--- config.mk ---
export PLATFORM = asap7
export DESIGN_NAME = itree_pattern_tx_flat
export DESIGN_NICKNAME = d
export VERILOG_FILES = /design/src/rtl/itree_pattern_tx_if.sv /design/src/rtl/itree_pattern_tx.sv /design/src/flat_wrapper.sv
export SDC_FILE = /design/constraint.sdc
export NUM_CORES = 1
export LEC_CHECK = 0
export ABC_AREA = 1
export BUFFER_PORTS_ARGS = -buffer_cell BUFx2_ASAP7_75t_R
export CAP_MARGIN = 20
export CORE_MARGIN = 1
export CORE_UTILIZATION = 40
export CORNER = BC
export DETAILED_ROUTE_END_ITERATION = 7
export GPL_ROUTABILITY_DRIVEN = 0
export REMOVE_ABC_BUFFERS = 1
export SLEW_MARGIN = 40
export SYNTH_ARGS = -nofsm -noshare
export SYNTH_HDL_FRONTEND = slang
export SYNTH_SLANG_ARGS = --single-unit
--- constraint.sdc ---
# times in ps, capacitances in fF
create_clock -name clk -period 200 [get_ports clk]
set_clock_uncertainty 15 [all_clocks]
set_input_delay 0 -clock clk [delete_from_list [all_inputs] [get_ports clk]]
set_output_delay 0 -clock clk [all_outputs]
set_load 2 [all_outputs]
--- src/rtl/itree_pattern_tx_if.sv ---
// Valid/ready byte stream from itree_pattern_tx to the isolation-tree matcher.
// The transmitter drives through the master modport and the matcher listens on the slave modport.
interface itree_pattern_tx_if #(
  parameter int BYTE_W = 8
);
  logic [BYTE_W-1:0] data_out;
  logic              data_valid;
  logic              data_ready;

  modport master (output data_out, data_valid, input data_ready);
  modport slave  (input data_out, data_valid, output data_ready);
endinterface

--- src/rtl/itree_pattern_tx.sv ---
// Serialises a latched reference pattern LSB-first into byte beats, with frame repeats, an idle gap and abort.
// Optional first-frame single-bit corruption is enabled by defining ITREE_TX_FAULT_INJECT_EN.
module itree_pattern_tx #(
  parameter int PATTERN_W  = 256,
  parameter int BYTE_W     = 8,
  parameter int GAP_CYCLES = 2
) (
  input  logic                 clk,
  input  logic                 reset,
  input  logic                 start,
  input  logic                 abort,
  input  logic [PATTERN_W-1:0] pattern_in,
  input  logic [7:0]           repeat_count,
`ifdef ITREE_TX_FAULT_INJECT_EN
  input  logic                 inject_en,
  input  logic [7:0]           inject_idx,
`endif
  itree_pattern_tx_if.master   tx,
  output logic                 busy,
  output logic                 done,
  output logic [7:0]           byte_index
);

  localparam int BEATS  = PATTERN_W / BYTE_W;
  localparam int BEAT_W = (BEATS > 1) ? $clog2(BEATS) : 1;
  localparam int GAP_W  = (GAP_CYCLES > 1) ? $clog2(GAP_CYCLES) : 1;
  localparam logic [BEAT_W-1:0] BEAT_LAST = BEAT_W'(BEATS - 1);
  localparam logic [GAP_W-1:0]  GAP_LAST  = GAP_W'((GAP_CYCLES > 0) ? GAP_CYCLES - 1 : 0);

  typedef enum logic [1:0] {IDLE, SEND, GAP, FINISH} state_t;

  state_t               state, state_next;
  logic [PATTERN_W-1:0] pattern;
  logic [PATTERN_W-1:0] tx_pattern;
  logic [BEAT_W-1:0]    beat;
  logic [7:0]           frames_left;
  logic [GAP_W-1:0]     gap_cnt;
  logic                 accept_start;
  logic                 xfer;
  logic                 last_xfer;

  assign accept_start = (state == IDLE) && start && !abort;
  assign xfer         = tx.data_valid && tx.data_ready;
  assign last_xfer    = (state == SEND) && xfer && (beat == BEAT_LAST);

`ifdef ITREE_TX_FAULT_INJECT_EN
  logic       inj_en_q;
  logic [7:0] inj_idx_q;
  logic       first_frame;

  // A shift past the top bit leaves the mask empty, so out-of-range indices flip nothing.
  assign tx_pattern = (inj_en_q && first_frame)
                    ? pattern ^ (PATTERN_W'(1) << inj_idx_q)
                    : pattern;
`else
  assign tx_pattern = pattern;
`endif

  // NOTE: every variable assigned in always_comb gets a default first, so no path leaves a latch behind.
  always_comb begin
    state_next = state;
    case (state)
      IDLE:    if (accept_start) state_next = SEND;
      SEND:    if (last_xfer) begin
                 if (frames_left > 8'd1) state_next = (GAP_CYCLES == 0) ? SEND : GAP;
                 else                    state_next = FINISH;
               end
      GAP:     if (gap_cnt == GAP_LAST) state_next = SEND;
      FINISH:  state_next = IDLE;
      default: state_next = IDLE;
    endcase
    if (abort) state_next = IDLE;
  end

  // NOTE: sequential state uses non-blocking assignments so every register samples pre-edge values.
  always_ff @(posedge clk) begin
    if (reset) begin
      state       <= IDLE;
      // NOTE: the wide pattern register is a plain flop bank, so clearing it on reset is cheap and deterministic.
      pattern     <= '0;
      beat        <= '0;
      frames_left <= '0;
      gap_cnt     <= '0;
`ifdef ITREE_TX_FAULT_INJECT_EN
      inj_en_q    <= 1'b0;
      inj_idx_q   <= '0;
      first_frame <= 1'b0;
`endif
    end else begin
      state <= state_next;
      if (accept_start) begin
        pattern     <= pattern_in;
        frames_left <= (repeat_count == 8'd0) ? 8'd1 : repeat_count;
        beat        <= '0;
        gap_cnt     <= '0;
`ifdef ITREE_TX_FAULT_INJECT_EN
        inj_en_q    <= inject_en;
        inj_idx_q   <= inject_idx;
        first_frame <= 1'b1;
`endif
      end else if (state == SEND && xfer) begin
        if (beat == BEAT_LAST) begin
          beat    <= '0;
          gap_cnt <= '0;
          if (frames_left != 8'd0) frames_left <= frames_left - 8'd1;
`ifdef ITREE_TX_FAULT_INJECT_EN
          first_frame <= 1'b0;
`endif
        end else begin
          beat <= beat + 1'b1;
        end
      end else if (state == GAP) begin
        gap_cnt <= gap_cnt + 1'b1;
      end
    end
  end

  // Outputs are decoded from state so the abort cycle still presents its beat.
  assign tx.data_valid = (state == SEND);
  assign tx.data_out   = (state == SEND) ? tx_pattern[int'(beat)*BYTE_W +: BYTE_W] : '0;
  assign byte_index    = (state == SEND) ? 8'(beat) : 8'd0;
  assign busy          = (state == SEND) || (state == GAP);
  assign done          = (state == FINISH) && !abort;

endmodule

--- src/flat_wrapper.sv ---
// flat-port wrapper written by rule: the top's interface ports become plain ports
module itree_pattern_tx_flat 
#(
  parameter int PATTERN_W  = 256,
  parameter int BYTE_W     = 8,
  parameter int GAP_CYCLES = 2
)
  (clk, reset, start, abort, pattern_in, repeat_count, busy, done, byte_index, tx_data_out, tx_data_valid, tx_data_ready);
  itree_pattern_tx_if #(.BYTE_W(BYTE_W)) tx_i ();
  input  logic clk;
  input  logic reset;
  input  logic start;
  input  logic abort;
  input  logic [PATTERN_W-1:0] pattern_in;
  input  logic [7:0] repeat_count;
  output logic busy;
  output logic done;
  output logic [7:0] byte_index;
  output wire logic [$bits(tx_i.data_out)-1:0] tx_data_out;
  output wire logic [$bits(tx_i.data_valid)-1:0] tx_data_valid;
  input wire logic [$bits(tx_i.data_ready)-1:0] tx_data_ready;
  assign tx_data_out = tx_i.data_out;
  assign tx_data_valid = tx_i.data_valid;
  assign tx_i.data_ready = tx_data_ready;
  itree_pattern_tx #(.PATTERN_W(PATTERN_W), .BYTE_W(BYTE_W), .GAP_CYCLES(GAP_CYCLES)) u_core (.clk(clk), .reset(reset), .start(start), .abort(abort), .pattern_in(pattern_in), .repeat_count(repeat_count), .tx(tx_i), .busy(busy), .done(done), .byte_index(byte_index));
endmodule
# After elaboration in Yosys (flattened, before gate mapping)

Index checks and enable logic that the tools add are counted.

Input bits: 269
Register bits after elaboration: 272
Word-level logic and storage cells: 54
Output and inout bits: 19

Reductions and logical operators: 20
Multiplexer cells: 16
Add/subtract/negate cells: 3
Order comparisons: 1
Shifts and indexed selects: 1
Equality and inequality tests: 8

Operator list:

| cell                                                                            | number |
|---|---|
| 256-bit by 9-bit indexed part select with 8-bit output                          | 1 |
| 8-bit two-way mux                                                               | 6 |
| 5-bit two-way mux                                                               | 2 |
| 8-bit by 1-bit greater-than comparator with 1-bit output, second input constant | 1 |
| 8-bit logical NOT                                                               | 1 |
| 2-bit one-hot mux with 4 select lines                                           | 1 |
| 2-bit nonzero test                                                              | 4 |
| 8-bit nonzero test                                                              | 1 |
| 8-bit by 1-bit subtractor with 8-bit output, second input constant              | 1 |
| 1-bit logical AND                                                               | 6 |
| 2-bit two-way mux                                                               | 3 |
| 3-bit AND reduction                                                             | 2 |
| 5-bit by 1-bit adder with 5-bit output, second input constant                   | 1 |
| 5-bit equality test, second input constant                                      | 1 |
| 2-bit equality test, second input constant                                      | 2 |
| 1-bit two-way mux                                                               | 4 |
| 2-bit by 1-bit != test with 1-bit output, second input constant                 | 2 |
| 2-bit != test, second input constant                                            | 2 |
| 2-bit OR reduction                                                              | 2 |
| 2-bit by 1-bit equality test with 1-bit output, second input constant           | 1 |
| 2-bit logical NOT                                                               | 1 |
| 2-bit AND reduction                                                             | 1 |
| 1-bit adder, second input constant                                              | 1 |
| 1-bit logical NOT                                                               | 1 |
| 1-bit logical OR                                                                | 1 |

# Logic depth before layout (Yosys ltp)

Gate-level depths: netlist (run 1).

Word-level depth: 6
Mapped depth: 10
Mapped depth without buffers: 8

# Least setup slack after synthesis (run 1)

No wires, ideal clock.

Path kind: reg-to-reg
Start: register u_core.frames_left[0]
End: register u_core.frames_left[4]
Required time: 169.6 ps
Setup slack: -4.3 ps
Clock period less this slack: 204.3 ps
Arrival time: 173.9 ps
Path buffers: 1
Library setup time: 15.4 ps
Cell stages (with the launch flop): 8
Cells stage by stage: DFFHQNx1 -> NAND2x1 -> NOR2x1 -> NAND2x1 -> AOI21x1 -> BUFx6f -> AND2x4 -> NOR2x2

Longest elaborated chain between the ends: 5
Elaborated cells on any way between the ends: 8
Classes of those cells: 1 x add/sub; 4 x mux; 3 x reduce/logical

Ends and longest elaborated chain:

| what                                        | line                    | RTL |
|---|---|---|
| start, declared                             | itree_pattern_tx.sv:36  | `logic [7:0] frames_left;` |
| start signal, assigned                      | itree_pattern_tx.sv:93  | `frames_left <= (repeat_count == 8'd0) ? 8'd1 : repeat_count;` |
| start signal, assigned                      | itree_pattern_tx.sv:105 | `if (frames_left != 8'd0) frames_left <= frames_left - 8'd1;` |
| 8-bit by 1-bit subtractor with 8-bit output | itree_pattern_tx.sv:105 |  |
| 8-bit two-way mux                           | itree_pattern_tx.sv:105 |  |
| 8-bit two-way mux                           | itree_pattern_tx.sv:102 | `if (beat == BEAT_LAST) begin` |
| 8-bit two-way mux                           | itree_pattern_tx.sv:101 | `end else if (state == SEND && xfer) begin` |
| 8-bit two-way mux                           | itree_pattern_tx.sv:91  | `if (accept_start) begin` |

Several ways; a longest one is shown, not always the timed one. The select of a mux whose other input is x is not followed.
A chain may end at the register's enable or synchronous reset.

# Worst setup path in the final report (run 1)

Start: register u_core.beat[0]
End: output tx_data_out[6]

Longest elaborated chain between the ends: 2

Ends and longest elaborated chain:

| what                                                   | line                    | RTL |
|---|---|---|
| start, declared                                        | itree_pattern_tx.sv:35  | `logic [BEAT_W-1:0] beat;` |
| start signal, assigned                                 | itree_pattern_tx.sv:110 | `beat <= beat + 1'b1;` |
| 256-bit by 9-bit indexed part select with 8-bit output | itree_pattern_tx.sv:120 | `assign tx.data_out = (state == SEND) ? tx_pattern[int'(beat)*BYTE_W +: BYTE_W] : '0;` |
| 8-bit two-way mux                                      | itree_pattern_tx.sv:120 |  |
| end, declared                                          | flat_wrapper.sv:19      | `output wire logic [$bits(tx_i.data_out)-1:0] tx_data_out;` |

Every way passes these cells.

==> qor.yml, run 1 <==
outcome: "finished with violations"
violations: "negative hold slack, negative setup slack"
drive_gt1_frac: 0.652
drt_iter0_drc: 277
htree_levels: 1
clkTransAtPathRegs_ps: 18
fin_crit_sh: 1.41
antenna_cells: 0
synth_commonest_cells: "340 x OA21x2, 272 x DFFHQNx1, 256 x NAND2x1"
grt_use_total: 0.112
netlist_area_um2: 212
cts_buffers: 17
max_freq_ghz: 3.56
worst_slew_pin_slew_ps: 104
core_area_um2: 521
final-max-slew-violation-count: 0
synth-async-reset-ratio: 0
synth_cells: 1710
maxSlewHeadroom: 0.676
dp_hpwl_um: 4020
place_ws_ps: -11.6
final_hold_viol_count: 165
grt_pass1_vias: 17100
grt_pass1_wl_um: 8950
period_minus_slack_ps: 281
clock-root-buffer: "BUFx8"
fill_cells: 2396
fp-row-count: 84
start_util: 0.407
startpoint_type: "register"
cp.arrival_ps: 266
finalSetupViolCount: 137
wl_um: 7230
grt_overflow_total: 0
total_power_mw: 5.39
end_kind: "output pin"
synth.most_common_cell: "OA21x2"
yosysWarningCount: 1
wl_per_cell_um: 2.23
drv_cap: 0
area_growth_pct: 59.4
top_level_ports: 288
rsz0062_at_grt: "yes"
holdWs_ps: -44.7
viasPerCell: 6.57
powerDensity_nw_per_um2: 15900
synth_area_per_cell_um2: 0.124
path_class: "register to output pin"
die_area_um2: 626
cts_tree: "built"
irDropWorstVdd_uv: 8900
clock_latency_ps: 67
final_nets: 3325
required_ps: 185
synth_top_area_frac: 0.374
yosysSeqAreaShare: 0.374
vias: 21200
layout_setup_ws_ps: -81.1
place.port_buffers: 284
synth_top_cell_by_area: "DFFHQNx1"
yosys_most_used_dff: "DFFHQNx1"
leakagePower_nw: 237
drtPass1Iterations: 4
drtAntennaViolNets: 0
critPathMaxFanout: 6
hold_path.class: "primary input to register"
ys_top_cells_by_area: "DFFHQNx1 37%, OA21x2 16%, NAND2x1 11%, OAI21x1 6.2%, AOI21x1 5.6%"
die_y_um: 25.0
clock-sinks: 272
synth-seq-cells: 272
synth.distinct_cells: 27
grt_max_degree: 55
drc: 0
cts_buffer_depth: 3
die_w_um: 25.0
==> worst max-delay path, stage by stage, from the launching register on <==
cell	delay, ps
DFFHQNx3	51
BUFx6f	20
BUFx12f	15
BUFx4f	19
AND2x2	16
NOR2x1	10
OAI21x1	9
AOI21x1	14
OAI21x1	11
NAND2x1	10
BUFx3	15
==> stage by stage <==
stage	instance area, um2	cells	setup TNS [ps]	utilization
detailed placement	239	2132	-77.2	0.460
CTS	283	2618	-765	0.544
global placement	239	2132	-55.3	0.460
finish	338	3234	-1506	0.650
floorplan	200	1572	-143520	-
global route	338	3234	-2728	0.650
==> flip-flops by register name, indices dropped and copies added (netlist names) <==
signal / flops
u_core.pattern: 256
u_core.frames_left: 8
u_core.beat: 5
u_core.gap_cnt: 1
u_core.state: 2
==> final timing paths <==
| path | start | end | slack [ps] | cells after the start |
|---|---|---|---|---|
| min | pattern_in[95] | u_core.pattern[95] | -45 | 4 |
| max | u_core.beat[0] | tx_data_out[6] | -81 | 10 |
| max reg2reg | u_core.state[1] | u_core.pattern[20] | -13 | 10 |
| min reg2reg | u_core.frames_left[3] | u_core.frames_left[3] | 34 | 2 |
==> layer usage <==
layer / vias up / global-route usage / wire length (um)
M1: 8289 / - / -
M2: 11300 / 0.268 / 2580
M3: 1393 / 0.231 / 3670
M4: 213 / 0.0230 / 712
M5: 2 / 0.0214 / 261
M6: 0 / 0 / 3
M7: - / 0 / 0
==> power breakdown <==
part	switching [mW]	total (mW)	internal, mW
Sequential	0.0701	2.29	2.22
Clock	0.786	1.59	0.803
Combinational	0.599	1.50	0.903
Total	1.45	5.39	3.93
==> kinds of logic (layout without fill, tap and decap cells) <==
| group | Yosys count | in the layout | share of synthesized area |
|---|---|---|---|
| DFF | 272 | 272 | 0.374 |
| and+or+nand+nor | 424 | 424 | 0.181 |
| AOI/OAI and AO/OA | 675 | 675 | 0.347 |
| other | 1 | 3 | 0.000206 |
| buffers and inverters | 338 | 1692 | 0.0974 |
==> final cells by class <==
class | count | area, um2 | area share
clock buffers | 24 | 5.73 | 0.0169
repair buffers | 1460 | 124 | 0.368
multi-input cells | 1099 | 113 | 0.335
repair inverters | 5 | 0.773 | 0.00228
flip-flops and latches | 272 | 79.4 | 0.235
tie cells | 3 | 0.131 | 0.000388
inverters | 198 | 9.07 | 0.0268
clock inverters | 5 | 0.467 | 0.00138
well taps | 168 | 4.90 | 0.0145
==> cell usage in the layout (no fill, tap or decap), types with 2 or more instances in the layout <==
master	n
OR2x2	2
AND2x4	10
NOR3x1	8
TIELOx1	3
BUFx8	3
BUFx4f	16
NAND2x1	247
AOI211x1	8
AND4x1	2
DFFHQNx2	2
AOI21x1	101
OA211x2	90
NOR2x2	12
BUFx12f	56
OA21x2	340
DFFHQNx1	269
BUFx4	4
BUFx2	1256
INVx8	7
INVx3	8
AND3x1	14
BUFx24	2
BUFx6f	64
NOR2x1	89
INVx1	189
OAI21x1	113
AO21x1	22
NAND2x2	12
AND2x2	27
BUFx3	67
BUFx16f	14
==> timing repair <==
action / in CTS / in global routing
resized for setup: 90 / 163
endpoints found under the setup margin: 16 / 238
cloned: 7 / 40
hold buffers: 438 / 542
endpoints found under the hold margin: 272 / 272
setup buffers: 14 / 35
pin swaps: 23 / 32
Power figures use the tool's default switching activity.
==> run 2, diff against run 1 <==
Settings changed: CORE_MARGIN 1 to 2, CTS_BUF_LIST set to BUFx4_ASAP7_75t_R.
==> run 2 against run 1 <==
- the flow still finishes with violations (negative hold slack, negative setup slack)
- setup slack got worse by 12 ps
- cell area rose by 2.0%
- fmax fell by 4.3%
- critical path type unchanged
- utilization rose by 1.3 points
- sequential share of layout area fell by 0.47 points
- die area rose by 17%
- combinational power rose by 3%
- count of clock-buffer cells in the layout rose by 53
- highest routed layer is now M5
- worst hold slack got worse by 7.7 ps
- largest power group unchanged
- non-clock buffer count rose by 50
==> qor.yml, run 2 (same netlist as run 1, synthesis figures left out) <==
outcome: "finished with violations"  # unchanged
violations: "negative hold slack, negative setup slack"  # unchanged
clock_latency_ps: 75  # was 67 ps
die_y_um: 27.0  # was 25.0 um
dpl_cell_area_um2: 239  # about the same
grt_pass1_vias: 17200  # was 17100
hold_path.class: "primary input to register"  # unchanged
drv_cap: 0  # unchanged
dpl.cell_count: 2138  # was 2132
path_class: "register to output pin"  # unchanged
final_nets: 3408  # was 3325
fp-row-count: 84  # unchanged
viasPerCell: 6.66  # was 6.57
postLayoutCellArea_um2: 345  # was 338 um2
drive_gt1_frac: 0.662  # was 0.652
cts_tree: "built"  # unchanged
core_area_um2: 521  # unchanged
grt_max_degree: 41  # was 55
end_kind: "output pin"  # unchanged
layout_setup_ws_ps: -93.6  # was -81.1 ps
drt_iter0_drc: 307  # was 277
power_frac_comb: 0.277  # was 0.279
startpoint_type: "register"  # unchanged
grt_overflow_total: 0  # unchanged
grt_pass1_wl_um: 9400  # was 8950 um
die_w_um: 27.0  # was 25.0 um
grt_use_total: 0.0994  # was 0.112
drtAntennaViolNets: 0  # unchanged
finalSetupViolCount: 225  # was 137
antenna_cells: 0  # unchanged
power.switching_mw: 1.50  # was 1.45 mW
dp_hpwl_um: 4310  # was 4020 um
fill_cells: 2320  # was 2396
die_area_um2: 730  # was 626 um2
timing.setup.tns_ps: -2441  # was -1506 ps
worst_slew_pin_slew_ps: 77.0  # was 104 ps
top_register: "u_core.pattern"  # unchanged
critPathMaxFanout: 8  # was 6
wl_per_cell_um: 2.34  # was 2.23 um
max_freq_ghz: 3.41  # was 3.56 GHz
required_ps: 185  # about the same
top_level_ports: 288  # unchanged
swShare: 0.270  # about the same
irDropWorstVdd_uv: 4840  # was 8900 uV
drtPass1Iterations: 4  # unchanged
period_minus_slack_ps: 294  # was 281 ps
largest_reg_flops: 256  # unchanged
p_int_mw: 4.07  # was 3.93 mW
final_cell_mix: "1282 x BUFx2, 340 x OA21x2, 269 x DFFHQNx1, 249 x NAND2x1, 189 x INVx1"  # was 1256 x BUFx2, 340 x OA21x2, 269 x DFFHQNx1, 247 x NAND2x1, 189 x INVx1
fin_cells: 3341  # was 3234
place.port_buffers: 284  # unchanged
area_growth_pct: 62.7  # was 59.4%
vias: 22300  # was 21200
cts_buffer_depth: 3  # unchanged
cp.arrival_ps: 279  # was 266 ps
rsz0062_at_grt: "yes"  # unchanged
drc: 0  # unchanged
fin_crit_sh: 1.47  # was 1.41
start_util: 0.407  # unchanged
htree_levels: 2  # was 1
wl_um: 7830  # was 7230 um
holdWs_ps: -52.3  # was -44.7 ps
powerDensity_nw_per_um2: 16200  # was 15900 nW/um2
final_hold_viol_count: 256  # was 165
clock-root-buffer: "BUFx4"  # was BUFx8
leakagePower_nw: 243  # was 237 nW
clock-sinks: 272  # unchanged
total_power_mw: 5.58  # was 5.39 mW
maxSlewHeadroom: 0.759  # was 0.676
p_clk_frac: 0.312  # was 0.295
power_frac_seq: 0.412  # was 0.426
reg.largest.list: "u_core.pattern x256, u_core.frames_left x8, u_core.beat x5"  # unchanged
final_common_cell: "BUFx2"  # unchanged
clkTransAtPathRegs_ps: 14  # was 18 ps
post-route-util: 0.663  # was 0.650
cts_buffers: 50  # was 17
final-max-slew-violation-count: 0  # unchanged
place_ws_ps: -19.0  # was -11.6 ps
[run 2: cell types whose count changed in the layout (fill, tap and decap cells not counted), sizes merged]
cell,previous run,this run
BUF,1484,1587
INV,208,212
[run 2: path summary, 6_finish.rpt]
check	slack (ps)	end	cells past startpoint	start
setup / recovery	-94	tx_data_out[3]	10	u_core.beat[0]
hold reg to reg	34	u_core.frames_left[3]	2	u_core.frames_left[3]
setup reg to reg	-26	u_core.pattern[183]	10	u_core.state[1]
hold / removal	-52	u_core.pattern[79]	4	pattern_in[79]
[run 2: final cells by class]
type	count	area, um2	area share
clock inverters	9	0.525	0.00152
well taps	168	4.90	0.0142
tie cells	3	0.131	0.000380
multi-input cells	1099	113	0.327
repair buffers	1510	129	0.375
repair inverters	5	0.744	0.00215
flip-flops and latches	272	79.4	0.230
clock buffers	77	7.86	0.0228
inverters	198	9.10	0.0264
[run 2: critical path, stage by stage, from the launching register on]
cell and delay (ps):
DFFHQNx3 51, BUFx12f 21, BUFx12f 16, BUFx4f 18, AND2x2 15, NOR2x1 10
OAI21x1 9, AOI21x1 14, OAI21x1 11, NAND2x1 14, BUFx3 17
[run 2: power groups by stage]
stage	Combinational (mW)	Clock (mW)	Sequential, mW
2_1_floorplan	0.818	0	2.35
3_3_place_gp	0.896	0	2.36
3_5_place_dp	0.900	0	2.36
4_1_cts	1.11	1.73	2.29
5_1_grt	1.59	1.82	2.30
6_report	1.54	1.74	2.30
[run 2: repair_timing]
item                                   in CTS  in global routing
hold buffers                              450                558
setup buffers                              15                 42
resized for setup                          67                181
endpoints found under the hold margin     272                272
pin swaps                                  11                 41
setup endpoints to repair                  23                228
cloned                                      5                 51
[run 2: routing by layer]
metal,routed length (um),vias to the layer above,GRT usage
M4,871,294,0.0316
M2,2760,11900,0.227
M5,359,0,0.0269
M6,0,0,0
M7,0,-,0
M3,3850,1629,0.198
M1,-,8479,-
